### config.mk
export PLATFORM = asap7
export DESIGN_NAME = serial_add_ctrl
export DESIGN_NICKNAME = d
export VERILOG_FILES = /design/src/rtl/serial_add_ctrl.sv
export SDC_FILE = /design/constraint.sdc
export NUM_CORES = 1
export LEC_CHECK = 0
export ABC_AREA = 1
export BUFFER_PORTS_ARGS = -buffer_cell BUFx2_ASAP7_75t_R
export CAP_MARGIN = 20
export CORE_MARGIN = 3
export CORE_UTILIZATION = 55
export CORNER = TC
export DETAILED_ROUTE_END_ITERATION = 12
export PLACE_DENSITY = 0.78
export SYNTH_ARGS = -nofsm -noshare
export SYNTH_HDL_FRONTEND = slang
export SYNTH_HIERARCHICAL = 1
export SYNTH_MINIMUM_KEEP_SIZE = 0
export SYNTH_SLANG_ARGS = --single-unit
export TNS_END_PERCENT = 10
### constraint.sdc
# times in ps, capacitances in fF
create_clock -name clk -period 590 [get_ports clk]
set_input_delay 118 -clock clk [delete_from_list [all_inputs] [get_ports clk]]
set_output_delay 118 -clock clk [all_outputs]
set_load 2 [all_outputs]
### src/rtl/serial_add_ctrl.sv
// Bit-serial add/subtract sequencer around a single 1-bit full-adder cell.
// Ports: clk, rst (async high); in_valid/in_ready + op_a/op_b/op_sub request;
// out_valid/out_ready + sum/carry_out/overflow registered result.

module fulladder (
    input  logic a,
    input  logic b,
    input  logic c,
    output logic s,
    output logic cout
);
    assign s    = a ^ b ^ c;
    assign cout = (a & b) | (c & (a ^ b));
endmodule

module serial_add_ctrl #(
    parameter int WIDTH = 8,
    localparam int CNT_W = $clog2(WIDTH + 1)
) (
    input  logic             clk,
    input  logic             rst,
    input  logic             in_valid,
    output logic             in_ready,
    input  logic [WIDTH-1:0] op_a,
    input  logic [WIDTH-1:0] op_b,
    input  logic             op_sub,
    output logic             out_valid,
    input  logic             out_ready,
    output logic [WIDTH-1:0] sum,
    output logic             carry_out,
    output logic             overflow
);

    typedef enum logic [1:0] {
        S_IDLE = 2'd0,
        S_RUN  = 2'd1,
        S_DONE = 2'd2
    } state_t;

    state_t             r_state;
    state_t             w_next;

    logic [WIDTH-1:0]   r_a_sr;
    logic [WIDTH-1:0]   r_b_sr;
    logic [WIDTH-1:0]   r_res_sr;
    logic [WIDTH-1:0]   r_sum;
    logic [CNT_W-1:0]   r_cnt;
    logic               r_carry;
    logic               r_cout;
    logic               r_ovf;

    logic               w_s;
    logic               w_cout;
    logic               w_last;
    logic [WIDTH-1:0]   w_res_next;

    fulladder u_fa (
        .a    (r_a_sr[0]),
        .b    (r_b_sr[0]),
        .c    (r_carry),
        .s    (w_s),
        .cout (w_cout)
    );

    assign w_last     = (r_cnt == CNT_W'(WIDTH - 1));
    assign w_res_next = {w_s, r_res_sr[WIDTH-1:1]};

    always_ff @(posedge clk or posedge rst) begin
        if (rst) begin
            r_state <= S_IDLE;
        end else begin
            r_state <= w_next;
        end
    end

    always_comb begin
        w_next = r_state;
        unique case (r_state)
            S_IDLE: if (in_valid)  w_next = S_RUN;
            S_RUN:  if (w_last)    w_next = S_DONE;
            S_DONE: if (out_ready) w_next = S_IDLE;
            default:               w_next = S_IDLE;
        endcase
    end

    // Subtraction is A + ~B + 1: B is inverted on load and the +1 enters
    // as the initial carry.
    always_ff @(posedge clk or posedge rst) begin
        if (rst) begin
            r_a_sr   <= '0;
            r_b_sr   <= '0;
            r_res_sr <= '0;
            r_sum    <= '0;
            r_cnt    <= '0;
            r_carry  <= 1'b0;
            r_cout   <= 1'b0;
            r_ovf    <= 1'b0;
        end else begin
            unique case (r_state)
                S_IDLE: begin
                    if (in_valid) begin
                        r_a_sr  <= op_a;
                        r_b_sr  <= op_sub ? ~op_b : op_b;
                        r_carry <= op_sub;
                        r_cnt   <= '0;
                    end
                end
                S_RUN: begin
                    r_a_sr   <= r_a_sr >> 1;
                    r_b_sr   <= r_b_sr >> 1;
                    r_res_sr <= w_res_next;
                    r_carry  <= w_cout;
                    r_cnt    <= r_cnt + CNT_W'(1);
                    // Result registers change only here, so they hold
                    // through DONE and after the handshake.
                    if (w_last) begin
                        r_sum  <= w_res_next;
                        r_cout <= w_cout;
                        r_ovf  <= r_carry ^ w_cout;
                    end
                end
                default: ;
            endcase
        end
    end

    assign in_ready  = (r_state == S_IDLE);
    assign out_valid = (r_state == S_DONE);
    assign sum       = r_sum;
    assign carry_out = r_cout;
    assign overflow  = r_ovf;

endmodule

==> flow_summary_export.csv, run 1 <==
group,metric,value,unit
run_status,outcome,"finished clean",
logic_synthesis,ys_warn_count,33,
clocking,clockBufferDepth,2,
clocking,cts_inserted_buffers,5,
logic_synthesis,synth_cells,238,
worst_setup_path,cp_slowest_cell,"DFFASRHQNx1",
worst_setup_path,cp_max_fo,21,
power,power_density,10700,nW/um^2
routing,drc,0,
sta,worstMarginPinSlew,161,ps
grt,busiest_layer,"M2",
final_layout,finish.instance_area,39.1,sq um
sta,setup_viol,0,
grt,grt_pass1_wl,963,um
final_layout,final-instance-count-excl-fill,359,
grt,grt_use_m4,0.0211,
final_layout,fill_cells,360,
clocking,clock-root-buffer,"BUFx2",
power,p_leak,24.1,nW
sta,timing.final.crit_period,379,ps
grt,first_global_vias,2030,
power,combPwrFrac,0.533,
placed_design,gp_congestion,0.529,
sta,drv_slew,0,
routing,routed_wirelength,579,um
floorplanning,die_h,13.9,um
floorplanning,die-area,192,sq um
routing,dr.pass1.iters,2,
logic_synthesis,syn_area,33.9,sq um
placed_design,placed_cells,352,
floorplanning,start_util,0.573,
grt,use_m3,0.0687,
final_layout,multi_input_comb_area,15.8,sq um
sta,tns,0,ps
sta,hold_viol,0,
logic_synthesis,syn_avg_cell_area,0.143,sq um
clocking,cts_setup_buffers,0,
logic_synthesis,synth_area_leaders,"DFFASRHQNx1, OAI21x1, NAND2x1",
sta,fin_crit_sh,0.642,
logic_synthesis,yosys.area.top_type,"DFFASRHQNx1",
clocking,cts_tree,"done",
routing,ant_nets,0,
final_layout,ff_latch_area,15.2,sq um
placed_design,dpl.hpwl,438,um
routing,vias_per_cell,5.81,
grt,grtUsagem2,0.0775,
logic_synthesis,yosysMostFrequentCell,"DFFASRHQNx1",
final_layout,nets,325,
worst_setup_path,critPathRequiredTime,625,ps
worst_setup_path,critical_path_arrival,414,ps
worst_setup_path,startpoint,"r_state[1]",
floorplanning,core,59.2,sq um
routing,drt_iter0_markers,91,
grt,grt_max_degree,41,
clocking,htreeDepth,2,
logic_synthesis,yosys-top-cells-count,"DFFASRHQNx1, NAND2x1, INVx1",
sta,fin_skew,4.44,ps
sta,max_slew_margin,0.498,
worst_setup_path,reg2regPathDepth,4,
sta,finalWorstSetupSlack,211,ps
min_path,hp-start,"r_cnt[3]",
logic_synthesis,ys.flop_type,"DFFASRHQNx1",
routing,wire_per_inst,1.61,um
floorplanning,io-pin-count,33,
power,p_seq_frac,0.368,
sta,rsz0062_at_grt,"false",
placed_design,place_ws,211,ps
worst_setup_path,endpoint,"r_b_sr[5]",
worst_setup_path,r2r_slack,211,ps
logic_synthesis,ys_types,25,
logic_synthesis,synth-seq-cells,40,
run,max_cap_viol_count,0,
worst_setup_path,path_common_cell,"OAI21x1",
final_layout,area_growth,15.1,%
power,net-switching-power,0.182,mW
grt,grt.total_usage,0.0383,
final_layout,drive_above_1_share,0.244,
clocking,cts_hold_buffers,0,
floorplanning,fp.dieW,13.9,um
worst_setup_path,crit_chain,"OAI21x1 -> INVx2 -> OAI21x1 -> OAI21x1",
logic_synthesis,seq_area_frac_synth,0.447,
sta,fmax,2640,MHz
placed_design,place_area,38.4,sq um
worst_setup_path,start_kind,"flip-flop",
worst_setup_path,regToRegEndpoint,"r_b_sr[5]",
power,p_int,0.237,mW
worst_setup_path,rr_startpoint,"r_state[1]",
power,p_clk_frac,0.099,
clocking,clkTransAtPathRegs,34,ps
power,ir_drop,2.01,mV
clocking,clock_latency,53,ps
logic_synthesis,synth_top_area_frac,0.447,
final_layout,n_antenna_cell,0,
grt,overflow,0,
worst_setup_path,end_kind,"flip-flop",
floorplanning,fp-row-count,28,
worst_setup_path,slowest_delay,130,ps
logic_synthesis,async_reset_ff_frac,1.00,
worst_setup_path,critPathKind,"flip-flop to flip-flop",
placed_design,port_buffers,32,
min_path,hold_path.class,"flip-flop to flip-flop",
routing,via_count,2084,
clocking,cts_resized,0,
clocking,cts_sinks,40,
sta,whs,63.4,ps
power,swShare,0.434,
==> sequential cells by signal, summed over array words and instances, names as in the netlist <==
| name | count |
|---|---|
| sum | 8 |
| r_carry | 1 |
| r_cnt | 4 |
| r_a_sr | 8 |
| r_res_sr | 7 |
| r_state | 2 |
| overflow | 1 |
| carry_out | 1 |
| r_b_sr | 8 |
==> logic make-up after synthesis <==
kind of cell / synth area share
flops: 0.447
compound gates: 0.184
buf+inv: 0.0876
simple gates: 0.227
xor+xnor: 0.0473
other cells: 0.00129
fa+ha+maj: 0.00601
==> critical path: cells and delay by family, from the launching register on <==
kind,cells,cell delay [ps]
DFF,1,130
buffers and inverters,1,88
AOI/OAI and AO/OA,3,134
==> worst min path at each step <==
stage | end | depth (start not counted)
2_1_floorplan | r_cnt[3] | 1
3_3_place_gp | r_cnt[3] | 1
3_5_place_dp | r_cnt[3] | 1
4_1_cts | r_cnt[3] | 1
5_1_grt | r_cnt[3] | 1
6_report | r_cnt[3] | 1
==> metal layers <==
layer | vias up | wire length (um)
M2 | 1123 | 207
M6 | 0 | 0
M4 | 32 | 65
M7 | - | 0
M3 | 99 | 264
M5 | 0 | 41
M1 | 830 | -
==> layout make-up <==
class,count,share of cell area
Inverter,34,0.0411
Clock buffer,7,0.0164
Tie cell,40,0.0448
Timing Repair Buffer,34,0.0642
Multi-Input combinational cell,148,0.404
Tap cell,56,0.0418
Sequential cell,40,0.388
==> power by group through the flow <==
| stage | clock (mW) | combinational [mW] | sequential [mW] |
|---|---|---|---|
| 3_3_place_gp | 0 | 0.222 | 0.157 |
| 3_5_place_dp | 0 | 0.226 | 0.157 |
| 2_1_floorplan | 0 | 0.211 | 0.151 |
| 4_1_cts | 0.0430 | 0.227 | 0.154 |
| 6_report | 0.0417 | 0.224 | 0.154 |
| 5_1_grt | 0.0451 | 0.238 | 0.156 |
==> cells in the final DEF (no fill, tap or decap) <==
cell type    instances
INVx1               29
NOR2x1              14
AND2x2               8
AND3x1               9
OA21x2               1
XOR2x2               9
NAND3x1              9
AO22x2               2
NOR2x2               1
AO22x1               1
AO21x1              16
INVx2                2
FAx1                 1
DFFASRHQNx1         40
BUFx2               38
INVx3                3
BUFx3                2
OR2x2                6
NAND2x1             31
XNOR2x2              1
TIEHIx1             40
OR3x1                2
OAI21x1             28
AOI21x1              9
BUFx10               1
==> stage by stage <==
stage | util | power (mW)
floorplan | - | 0.362
global placement | 0.649 | 0.379
detailed placement | 0.649 | 0.383
CTS | 0.660 | 0.424
global route | 0.660 | 0.439
finish | 0.660 | 0.420
No activity file was read; power rests on OpenSTA's default activity.
==> inputs of run 2 (changes only) <==
==> constraint.sdc (replaced) <==
# times in ps, capacitances in fF
create_clock -name clk -period 350 [get_ports clk]
set_input_delay 70 -clock clk [delete_from_list [all_inputs] [get_ports clk]]
set_output_delay 70 -clock clk [all_outputs]
set_load 2 [all_outputs]
==> flow_summary_export.csv, run 2 (synthesized netlist as in run 1, its figures left out) <==
group,metric,value,unit
sta,rsz0062_at_grt,"false",
worst_setup_path,cp_slowest_cell,"DFFASRHQNx1",
grt,grt_pass1_wl,980,um
clocking,clock_latency,54,ps
clocking,clockBufferDepth,2,
final_layout,final-instance-count-excl-fill,362,
power,p_seq_frac,0.357,
power,combPwrFrac,0.532,
clocking,htreeDepth,2,
floorplanning,core,59.2,sq um
routing,wire_per_inst,1.60,um
power,power.total,0.719,mW
worst_setup_path,slowest_delay,94,ps
floorplanning,fp.dieW,13.9,um
routing,drt_iter0_markers,35,
sta,whs,27.9,ps
final_layout,layout_common_cells,"DFFASRHQNx1, TIEHIx1, BUFx2",
run,max_cap_viol_count,0,
worst_setup_path,start_kind,"flip-flop",
sta,hold_viol,0,
final_layout,finish.utilization,0.667,
placed_design,port_buffers,32,
final_layout,nets,327,
final_layout,fill_cells,335,
floorplanning,die_h,13.9,um
sta,tns,0,ps
grt,overflow,0,
placed_design,placed_cells,354,
sta,worstMarginPinSlew,154,ps
clocking,clkTransAtPathRegs,38,ps
grt,grt_max_degree,43,
sta,max_slew_margin,0.520,
routing,routed_wirelength,578,um
clocking,cts_setup_buffers,0,
floorplanning,fp-row-count,28,
floorplanning,io-pin-count,33,
routing,ant_nets,0,
placed_design,dpl.hpwl,433,um
worst_setup_path,crit_chain,"INVx3 -> NOR2x1 -> BUFx2",
sta,timing.final.crit_period,304,ps
worst_setup_path,r2r_slack,73,ps
power,p_int,0.408,mW
placed_design,gp_congestion,0.521,
final_layout,area_growth,16.4,%
final_layout,drive_above_1_share,0.252,
routing,m2_length,213,um
clocking,clock-root-buffer,"BUFx2",
worst_setup_path,rr_startpoint,"r_state[0]",
clocking,cts_hold_buffers,0,
clocking,cts_sinks,40,
final_layout,ff_latch_area,15.2,sq um
worst_setup_path,end_kind,"primary output",
clocking,cts_inserted_buffers,5,
run_status,outcome,"finished clean",
final_layout,n_antenna_cell,0,
sta,drv_slew,0,
routing,routed-wl-m3,265,um
worst_setup_path,cp_max_fo,18,
routing,dr.pass1.iters,2,
clocking,cts_tree,"done",
min_path,whs_path_depth,2,
worst_setup_path,critPathKind,"flip-flop to primary output",
power,swShare,0.432,
routing,wl_m4,65,um
power,p_clk_frac,0.111,
power,net-switching-power,0.311,mW
sta,fmax,3290,MHz
sta,fin_crit_sh,0.870,
placed_design,place_area,38.7,sq um
power,p_leak,24.8,nW
final_layout,finish.instance_area,39.5,sq um
min_path,hold_path_end,"r_a_sr[7]",
final_layout,multi_input_comb_area,15.8,sq um
routing,drc,0,
power,ir_drop,5.86,mV
worst_setup_path,critPathRequiredTime,280,ps
sta,setup_viol,0,
sta,finalWorstSetupSlack,45.7,ps
grt,grt.total_usage,0.0386,
worst_setup_path,critical_path_arrival,234,ps
routing,vias_per_cell,5.76,
floorplanning,start_util,0.573,
worst_setup_path,regToRegEndpoint,"r_b_sr[1]",
floorplanning,die-area,192,sq um
clocking,cts_resized,0,
min_path,hold_path.class,"primary input to flip-flop",
worst_setup_path,reg2regPathDepth,5,
min_path,hp-start,"op_a[7]",
grt,first_global_vias,2039,
placed_design,place_ws,75.4,ps
sta,fin_skew,4.42,ps
power,power_density,18200,nW/um^2
routing,via_count,2086,
-- run 2: routing by layer --
layer / up-vias / track usage / share of wire
M7: - / 0 / 0
M6: 0 / 0 / 0
M5: 0 / 0.0188 / 0.061
M4: 24 / 0.0211 / 0.11
M3: 85 / 0.0687 / 0.46
M2: 1142 / 0.0814 / 0.37
M1: 835 / - / -
-- run 2: power by group through the flow --
stage / Combinational, mW / Sequential, mW / Clock [mW]
final: 0.383 / 0.257 / 0.0798
after floorplan: 0.355 / 0.254 / 0
after detailed placement: 0.386 / 0.262 / 0
after CTS: 0.387 / 0.257 / 0.0804
after global placement: 0.382 / 0.261 / 0
after global routing: 0.408 / 0.261 / 0.0842
-- run 2: cell type report --
| cell class | instances | area share |
|---|---|---|
| clock buffers | 7 | 0.0181 |
| tie cells | 40 | 0.0443 |
| well taps | 56 | 0.0413 |
| inverters | 34 | 0.0406 |
| clock inverters | 1 | 0.00185 |
| multi-input cells | 148 | 0.399 |
| repair buffers | 36 | 0.0709 |
| flip-flops and latches | 40 | 0.384 |
-- run 2: worst max-delay path by stage --
stage | from | to | slack, ps
after floorplan | r_state[1] | in_ready | 116
final | r_state[0] | out_valid | 46
after global placement | r_state[0] | r_b_sr[1] | 82
after global routing | r_state[0] | out_valid | 37
after detailed placement | r_state[0] | r_b_sr[3] | 75
after CTS | r_state[0] | out_valid | 44
-- run 2: critical path: cells and delay by family, from the launching register on --
kind / cells / cell delay, ps
AND/OR/NAND/NOR: 1 / 17
buffers and inverters: 2 / 68
flip-flops: 1 / 94
